==> src/rtl/board_gen_stream_if.sv <==
// rtl/board_gen_stream_if.sv - cell write port from the board generator into the board RAM
interface board_gen_stream_if #(
  parameter int ADDR_W  = 10,
  parameter int COLOR_W = 3
);
  logic               WE;
  logic [ADDR_W-1:0]  WADDR;
  logic [COLOR_W-1:0] WDATA;

  modport master (output WE, WADDR, WDATA);
  modport slave  (input  WE, WADDR, WDATA);
endinterface

==> src/rtl/board_gen_stream.sv <==
// rtl/board_gen_stream.sv - LFSR Flood-It board generator streaming N x N cells to RAM
// Optional feature macro: ADJ_REJECT_EN (reroll a cell equal to its left neighbour)
module board_gen_stream #(
  parameter int          MAX_SIZE     = 26,
  parameter int          SIZE_W       = 5,
  parameter int          COLOR_W      = 3,
  parameter int          ADDR_W       = 10,
  parameter logic [15:0] DEFAULT_SEED = 16'hDAD7
) (
  input  logic                CLOCK,
  input  logic                RESET,
  input  logic                NEW_BOARD,
  input  logic [15:0]         seed,
  input  logic [SIZE_W-1:0]   SIZE,
  input  logic [3:0]          COLOR_NUM,
  board_gen_stream_if.master  wr,
  output logic                BUSY,
  output logic                READY
);

  localparam int C_W   = COLOR_W + 1;
  localparam int C_MAX = 1 << COLOR_W;

  typedef enum logic [1:0] {IDLE, STEP, WRITE, DONE} state_t;

  state_t             state_q, state_d;
  logic [15:0]        r_q, r_d;
  logic [SIZE_W-1:0]  n_q, n_d;
  logic [C_W-1:0]     c_q, c_d;
  logic [SIZE_W-1:0]  row_q, row_d;
  logic [SIZE_W-1:0]  col_q, col_d;
  logic [ADDR_W-1:0]  addr_q, addr_d;
  logic [COLOR_W-1:0] cand_q, cand_d;

  logic [SIZE_W-1:0]  n_clamp;
  logic [C_W-1:0]     c_clamp;
  logic [15:0]        r_next;
  logic [COLOR_W-1:0] cand;

`ifdef ADJ_REJECT_EN
  logic [COLOR_W-1:0] prev_q, prev_d;
  logic [2:0]         rej_q, rej_d;
  logic [C_W-1:0]     cand_inc;
  logic [COLOR_W-1:0] cand_bump;

  assign cand_inc  = {1'b0, cand} + C_W'(1);
  assign cand_bump = (cand_inc == c_q) ? '0 : cand_inc[COLOR_W-1:0];
`endif

  always_comb begin
    n_clamp = (32'(SIZE) > MAX_SIZE) ? SIZE_W'(MAX_SIZE) : SIZE;
    if (COLOR_NUM < 4'd2)
      c_clamp = C_W'(2);
    else if (32'(COLOR_NUM) > C_MAX)
      c_clamp = C_W'(C_MAX);
    else
      c_clamp = C_W'(COLOR_NUM);
  end

  // The candidate is drawn from the value the LFSR is about to take, not the current one.
  assign r_next = {r_q[14:0], r_q[15] ^ r_q[13] ^ r_q[12] ^ r_q[10]};
  assign cand   = COLOR_W'(r_next[7:0] % 8'(c_q));

  always_comb begin
    state_d = state_q;
    r_d     = r_q;
    n_d     = n_q;
    c_d     = c_q;
    row_d   = row_q;
    col_d   = col_q;
    addr_d  = addr_q;
    cand_d  = cand_q;
`ifdef ADJ_REJECT_EN
    prev_d  = prev_q;
    rej_d   = rej_q;
`endif
    case (state_q)
      IDLE: begin
        if (NEW_BOARD) begin
          n_d     = n_clamp;
          c_d     = c_clamp;
          r_d     = (seed == 16'd0) ? DEFAULT_SEED : seed;
          row_d   = '0;
          col_d   = '0;
          addr_d  = '0;
`ifdef ADJ_REJECT_EN
          rej_d   = '0;
`endif
          state_d = (n_clamp == '0) ? DONE : STEP;
        end
      end
      STEP: begin
        r_d     = r_next;
        cand_d  = cand;
        state_d = WRITE;
`ifdef ADJ_REJECT_EN
        if (col_q != '0 && cand == prev_q) begin
          if (rej_q == 3'd7) begin
            cand_d = cand_bump;
          end else begin
            rej_d   = rej_q + 3'd1;
            state_d = STEP;
          end
        end
`endif
      end
      WRITE: begin
        addr_d = addr_q + ADDR_W'(1);
`ifdef ADJ_REJECT_EN
        prev_d = cand_q;
        rej_d  = '0;
`endif
        if (col_q + SIZE_W'(1) == n_q) begin
          col_d   = '0;
          row_d   = row_q + SIZE_W'(1);
          state_d = (row_q + SIZE_W'(1) == n_q) ? DONE : STEP;
        end else begin
          col_d   = col_q + SIZE_W'(1);
          state_d = STEP;
        end
      end
      DONE: begin
        if (!NEW_BOARD) state_d = IDLE;
      end
      default: state_d = IDLE;
    endcase
  end

  always_ff @(posedge CLOCK) begin
    if (RESET) begin
      state_q <= IDLE;
      r_q     <= DEFAULT_SEED;
      n_q     <= '0;
      c_q     <= C_W'(2);
      row_q   <= '0;
      col_q   <= '0;
      addr_q  <= '0;
      cand_q  <= '0;
`ifdef ADJ_REJECT_EN
      prev_q  <= '0;
      rej_q   <= '0;
`endif
    end else begin
      state_q <= state_d;
      r_q     <= r_d;
      n_q     <= n_d;
      c_q     <= c_d;
      row_q   <= row_d;
      col_q   <= col_d;
      addr_q  <= addr_d;
      cand_q  <= cand_d;
`ifdef ADJ_REJECT_EN
      prev_q  <= prev_d;
      rej_q   <= rej_d;
`endif
    end
  end

  assign wr.WE    = (state_q == WRITE);
  assign wr.WADDR = addr_q;
  assign wr.WDATA = cand_q;
  assign BUSY     = (state_q == STEP) || (state_q == WRITE);
  assign READY    = (state_q == DONE);

endmodule

==> src/flat_wrapper.sv <==
// flat-port wrapper written by rule: the top's interface ports become plain ports
module board_gen_stream_flat 
#(
  parameter int          MAX_SIZE     = 26,
  parameter int          SIZE_W       = 5,
  parameter int          COLOR_W      = 3,
  parameter int          ADDR_W       = 10,
  parameter logic [15:0] DEFAULT_SEED = 16'hDAD7
)
  (CLOCK, RESET, NEW_BOARD, seed, SIZE, COLOR_NUM, BUSY, READY, wr_WE, wr_WADDR, wr_WDATA);
  board_gen_stream_if #(.ADDR_W(ADDR_W), .COLOR_W(COLOR_W)) wr_i ();
  input  logic CLOCK;
  input  logic RESET;
  input  logic NEW_BOARD;
  input  logic [15:0] seed;
  input  logic [SIZE_W-1:0] SIZE;
  input  logic [3:0] COLOR_NUM;
  output logic BUSY;
  output logic READY;
  output wire logic [$bits(wr_i.WE)-1:0] wr_WE;
  output wire logic [$bits(wr_i.WADDR)-1:0] wr_WADDR;
  output wire logic [$bits(wr_i.WDATA)-1:0] wr_WDATA;
  assign wr_WE = wr_i.WE;
  assign wr_WADDR = wr_i.WADDR;
  assign wr_WDATA = wr_i.WDATA;
  board_gen_stream #(.MAX_SIZE(MAX_SIZE), .SIZE_W(SIZE_W), .COLOR_W(COLOR_W), .ADDR_W(ADDR_W), .DEFAULT_SEED(DEFAULT_SEED)) u_core (.CLOCK(CLOCK), .RESET(RESET), .NEW_BOARD(NEW_BOARD), .seed(seed), .SIZE(SIZE), .COLOR_NUM(COLOR_NUM), .wr(wr_i), .BUSY(BUSY), .READY(READY));
endmodule
==> config.mk <==
export PLATFORM = asap7
export DESIGN_NAME = board_gen_stream_flat
export DESIGN_NICKNAME = d
export VERILOG_FILES = /design/src/rtl/board_gen_stream_if.sv /design/src/rtl/board_gen_stream.sv /design/src/flat_wrapper.sv
export SDC_FILE = /design/constraint.sdc
export NUM_CORES = 1
export LEC_CHECK = 0
export BUFFER_PORTS_ARGS = -buffer_cell BUFx2_ASAP7_75t_R
export CAP_MARGIN = 20
export CORE_ASPECT_RATIO = 0.7
export CORE_MARGIN = 1.5
export CORE_UTILIZATION = 32
export CORNER = TC
export CTS_CLUSTER_DIAMETER = 40
export DETAILED_ROUTE_END_ITERATION = 10
export SLEW_MARGIN = 20
export SYNTH_ARGS = -nofsm -noshare
export SYNTH_HDL_FRONTEND = slang
export SYNTH_SLANG_ARGS = --single-unit
==> constraint.sdc <==
# times in ps, capacitances in fF
create_clock -name CLOCK -period 1445 [get_ports CLOCK]
set_input_delay 144.5 -clock CLOCK [delete_from_list [all_inputs] [get_ports CLOCK]]
set_output_delay 144.5 -clock CLOCK [all_outputs]
set_load 3 [all_outputs]
---- Yosys cells after proc, flatten, opt, wreduce, memory -nomap -nowiden ----
Cells that the tools add are included.
word-level totals
  register bits after elaboration ......... 50
  input port bits ......................... 28
  output and inout port bits .............. 16
operators by class
  add/sub/neg operators ................... 3
  divide/modulo/power cells ............... 1
  order comparisons ....................... 3
  eq/ne operators ......................... 8
  muxes and demuxes ....................... 19
  bitwise logic cells ..................... 3
  reduce and logical (&&, ||, !) cells .... 11
operators with widths
  kind                                                count
  two-way mux 16 bit                                  2
  one-hot mux 16 bit (2 select lines)                 1
  two-way mux 5 bit                                   4
  one-hot mux 10 bit (2 select lines)                 1
  one-hot mux 5 bit (2 select lines)                  2
  zero test 16 bit                                    1
  adder 10 x 1 -> 10 bit, second input constant       1
  adder 5 x 1 -> 5 bit, second input constant         2
  == test 5 bit                                       2
  two-way mux 10 bit                                  1
  two-way mux 2 bit                                   5
  modulo 8 x 4 -> 8 bit                               1
  two-way mux 4 bit                                   2
  one-hot mux 2 bit (4 select lines)                  1
  AND reduction 2 bit                                 4
  > comparator 5 bit, second input constant           1
  zero test 5 bit                                     1
  == test 2 bit, second input constant                2
  > comparator 4 bit, second input constant           1
  < comparator 4 x 2 -> 1 bit, second input constant  1
  != test 2 bit, second input constant                2
  nonzero test 2 bit                                  2
  AND reduction 3 bit                                 1
  bitwise XOR 1 bit                                   3
  other kinds (4)                                     4

---- Depth between registers and ports, before layout ----
  word-level depth ........................ 6
  gate-level depth with buffers ........... 47

---- Worst setup path before layout ----
OpenSTA, ideal clock, no wires.
  path kind ............................... reg2reg
  start point ............................. register u_core.c_q[0]
  end point ............................... register u_core.cand_q[1] (netlist: u_core.wr.WDATA[1])
  arrival time ............................ 1395.5 ps
  required time ........................... 1438.2 ps
  path slack .............................. 42.7 ps
  cell stages (with the launch flop) ...... 48
  buffers on the path ..................... 6
  cells stage by stage .................... DFFHQNx1 > BUFx3 > INVx1 > BUFx2 > AND2x2 > FAx1 > INVx1 > OR4x1 > AND2x4 > FAx1 > BUFx3 > INVx1 > AOI21x1 > AO31x2 > NOR2x1 > XNOR2x2 > FAx1 > BUFx2 > [12 not listed] > OA31x2 > AO221x1 > BUFx6f > NAND2x1 > XNOR2x2 > FAx1 > AO32x1 > OR5x1 > AO21x1 > BUFx6f > NAND2x1 > XNOR2x2 > FAx1 > NOR2x1 > OR3x1 > AND5x2 > OR4x1 > OA211x2
on the way
  longest elaborated chain between the ends .. 1
RTL lines
  item                    RTL line                 text
  start, declared         board_gen_stream.sv:29   logic [C_W-1:0] c_q, c_d;
  start signal, assigned  board_gen_stream.sv:134  c_q <= C_W'(2);
  start signal, assigned  board_gen_stream.sv:147  c_q <= c_d;
  modulo 8 x 4 -> 8 bit   board_gen_stream.sv:62   assign cand = COLOR_W'(r_next[7:0] % 8'(c_q));
  end signal, assigned    board_gen_stream.sv:151  cand_q <= cand_d;
  end, declared           board_gen_stream.sv:33   logic [COLOR_W-1:0] cand_q, cand_d;
No other way between the ends.
A chain may end at the register's enable or synchronous reset.

---- Worst setup path after layout ----
  start point ............................. register u_core.r_q[6]
  end point ............................... register u_core.cand_q[1] (netlist: u_core.wr.WDATA[1])
on the way
  longest elaborated chain between the ends .. 1
RTL lines
  item                    RTL line                 text
  start, declared         board_gen_stream.sv:27   logic [15:0] r_q, r_d;
  start signal, assigned  board_gen_stream.sv:145  r_q <= r_d;
  modulo 8 x 4 -> 8 bit   board_gen_stream.sv:62
No other way between the ends.

==> results.md <==
- Worst Path Required: 1500 ps
- First-pass GRT wire length: 2.199 mm
- Fin crit share: ~97%
- Initial Util: 32.39%
- Distinct cell type count after synthesis: 41
- Clock power frac: 12.0%
- Die H: 14.74 µm
- CTS tree: done
- Max-slew violations: 0
- TritonCTS sink count: 50
- Slowest CP cell: DFFHQNx2
- Seq/Total Area, Yosys: 23.16%
- Synth Net Count: 572
- Synth area leader: DFFHQNx1
- CP most frequent cell: FAx1
- Final Non-Filler Cells: between 600 and 700
- Clock period minus worst slack: about 1400 ps
- Area Overhead vs Synth: 7.944%
- Count of unresolved DRC violations after routing: 0
- Final setup violation count: 0
- CP peak stage delay: 78 ps
- FMAX: 715.9 MHz
- Final nets: 604
- Row count: 43
- Sw Ratio: between 40% and 50%
- Worst-skew pair later-pin latency: 60 ps
- Pre-CTS setup slack: a little over 30 ps
- IO buf count: 43
- Remaining Overflow, GRT: 0
- RSZ-0062 raised after global routing: no
- Maximum Capacitance Violations: 0
- Share of the synthesized area in the top cell type: a little under a quarter
- Root Buffer: BUFx4
- Combinational share of power: 61.0%
- #FFs+latches synth: 50
- DPL Wire Length: ~1.1 mm
- DR WL/cell: between 2 and 2.5 µm
- Min Hold Slack: 60.41 ps
- Maximum vdd drop: 712.4 µV
- # diodes: 0
- Crit path arrival time: 1452 ps
- Top cells by area, synth: DFFHQNx1 23%, NAND2x1 5.6%, AO21x1 5.4%, OR3x1 5.4%, NOR2x1 5.0%
- GRT Total Usage: 5.670%
- Vias in the first global route: 4503
- Setup CP Type: reg -> reg
- Max_slew headroom: 30.90%
- Vias: 4924
- Leak pwr: 55.87 nW
- HP Class: reg -> reg
- Cts hold-fix bufs: 0
- Area of the mapped netlist: 62.96 µm²
- Routed wire length: 1.370 mm
- Worst Tran Pin Value: 221.1 ps
- Final Hold Fails: 0
- Core area: 194.4 µm²
- Initial drt markers: 109
- Max FO, Critical Path: 8
- TritonCTS Buffers: 5
- Placer's final routability congestion estimate: 0.5657
- Fin Setup TNS: 0 ps
- Avg Inst Size Synth: 0.1175 µm²
- Pin count of the biggest net entering global routing: 35
- Die width: 19.76 µm
- CTS H-tree depth: 2
- NetSw: 0.07632 mW
- CP endpoint kind: register
- Die area: 291.2 µm²
- Layout cell share with drive strength beyond 1: 34.27%
- Worst Setup Start Kind: register
- Setup WS post-layout: slightly below 50 ps
- Status: finished, final reports clean
- DP Cell Count: 643
- P per Cell Area: 2631 nW/µm²
- Synthesized netlist cell count: 536
- Cell Int Power: 0.1024 mW
- Max clock buf depth: 2
- Yosys Warn Count: 1
- Fraction of registers with async set or reset after synthesis: 0%
- Clock Skews: 4.572 ps
- Clk pin slew, worst setup/hold paths: 28 ps
- Main flop type after synthesis: DFFHQNx1
- Post-route ant nets: 0
- Router iterations before antenna repair: 4
- Flop pwr share: 27.0%
- I/O pins: 44
- Vias per cell: 7.518
cell usage in the layout, fill, tap and decap left out, types with 3 or more instances in the layout:
| master | Yosys | routed |
|---|---|---|
| AND2x2 | 24 | 24 |
| AO32x1 | 4 | 4 |
| BUFx4 | 0 | 5 |
| AOI211x1 | 10 | 10 |
| XOR2x2 | 8 | 8 |
| OA211x2 | 24 | 24 |
| NOR2x1 | 36 | 36 |
| AND3x1 | 24 | 24 |
| XNOR2x2 | 16 | 16 |
| BUFx2 | 23 | 45 |
| AO21x1 | 39 | 38 |
| NAND3x1 | 3 | 3 |
| FAx1 | 8 | 8 |
| AOI21x1 | 14 | 14 |
| AO221x1 | 7 | 7 |
| AO21x2 | 2 | 3 |
| INVx1 | 56 | 56 |
| DFFHQNx1 | 50 | 48 |
| OR5x1 | 4 | 4 |
| OAI21x1 | 12 | 12 |
| OA31x2 | 4 | 4 |
| OA21x2 | 23 | 23 |
| AND4x1 | 5 | 5 |
| OR2x2 | 16 | 16 |
| BUFx3 | 3 | 11 |
| OR3x1 | 39 | 39 |
| OR4x1 | 20 | 20 |
| NAND2x1 | 40 | 40 |
flip-flops by register name, indices dropped and copies added, names as in the netlist:
register and cells:
u_core.c_q 4, u_core.col_q 5, u_core.n_q 5, u_core.r_q 16, u_core.row_q 5, u_core.state_q 2, u_core.wr.WADDR 10, u_core.wr.WDATA 3
final cells by class:
cell class	instances	area, µm²
timing repair buffer	54	4.097
fill	906	126.4
clock buffer	7	0.6561
tap	86	2.508
multi-input combinational	400	43.51
sequential	50	14.61
clock inverter	1	0.07290
inverter	57	2.508
synthesized netlist by cell type (4+ instances only):
library cell and n:
OA31x2 4, OA211x2 24, OAI21x1 12, BUFx2 23
AND2x2 24, NOR2x1 36, AOI21x1 14, AO221x1 7
OR3x1 39, INVx1 56, OR4x1 20, FAx1 8
XOR2x2 8, OA21x2 23, AOI211x1 10, XNOR2x2 16
AND3x1 24, DFFHQNx1 50, AO32x1 4, OR2x2 16
AO21x1 39, NAND2x1 40, AND4x1 5, OR5x1 4
stage by stage:
stage | instance area (µm²) | power (mW) | utilization (%)
final | 67.96 | 0.1788 | 34.97
after global routing | 67.96 | 0.1852 | 34.97
after CTS | 67.56 | 0.1776 | 34.76
after detailed placement | 66.83 | 0.1574 | 34.39
after global placement | 66.83 | 0.1562 | 34.39
after floorplan | 62.96 | 0.1480 | -
path summary, 6_finish.rpt:
kind	start	endpoint	slack, ps	cells after the start
max reg2reg	u_core.r_q[6]	u_core.wr.WDATA[1]	48	41
max	u_core.r_q[6]	u_core.wr.WDATA[1]	48	41
min reg2reg	u_core.r_q[8]	u_core.r_q[8]	60	1
min	u_core.r_q[8]	u_core.r_q[8]	60	1
power by group through the flow:
stage               Clock (mW)  Sequential, mW  Combinational, mW
finish                  0.0215          0.0483              0.109
global route            0.0229          0.0485              0.114
CTS                     0.0218          0.0483              0.108
detailed placement           0          0.0501              0.107
global placement             0          0.0501              0.106
floorplan                    0          0.0492             0.0988
repair_timing:
action | 4_1_cts | 5_1_grt
setup endpoints to repair | 0 | 3
gates resized for setup | 0 | 3
setup buffers | 0 | 4
kinds of logic (layout without fill, tap and decap cells):
logic type | count (synthesis) | count (layout) | synth area share, %
DFF | 50 | 50 | 23.16
buffers and inverters | 86 | 119 | 7.758
adders and majority gates | 9 | 9 | 2.802
and+or+nand+nor | 219 | 219 | 32.38
xor gates and xnor gates | 24 | 24 | 6.114
AOI/OAI and AO/OA | 148 | 148 | 27.79
per-layer routing:
layer  wire length [µm]  global-route usage (%)  share of wire [%]
M7                    0                       0                  0
M5                   26                  0.7564                1.9
M3                  605                   10.30                 44
M4                  109                   1.516                8.0
M6                    0                       0                  0
M2                  628                   14.96                 46
worst max-delay path: cells and delay by family, from the launching register on:
family                     cells  cell delay [ps]
DFF                            1               78
buffers and inverters          5              128
adders and majority gates      7              247
and+or+nand+nor               14              419
xor gates and xnor gates       4              140
AOI/OAI and AO/OA             11              375
No activity file was read; power rests on OpenSTA's default activity.
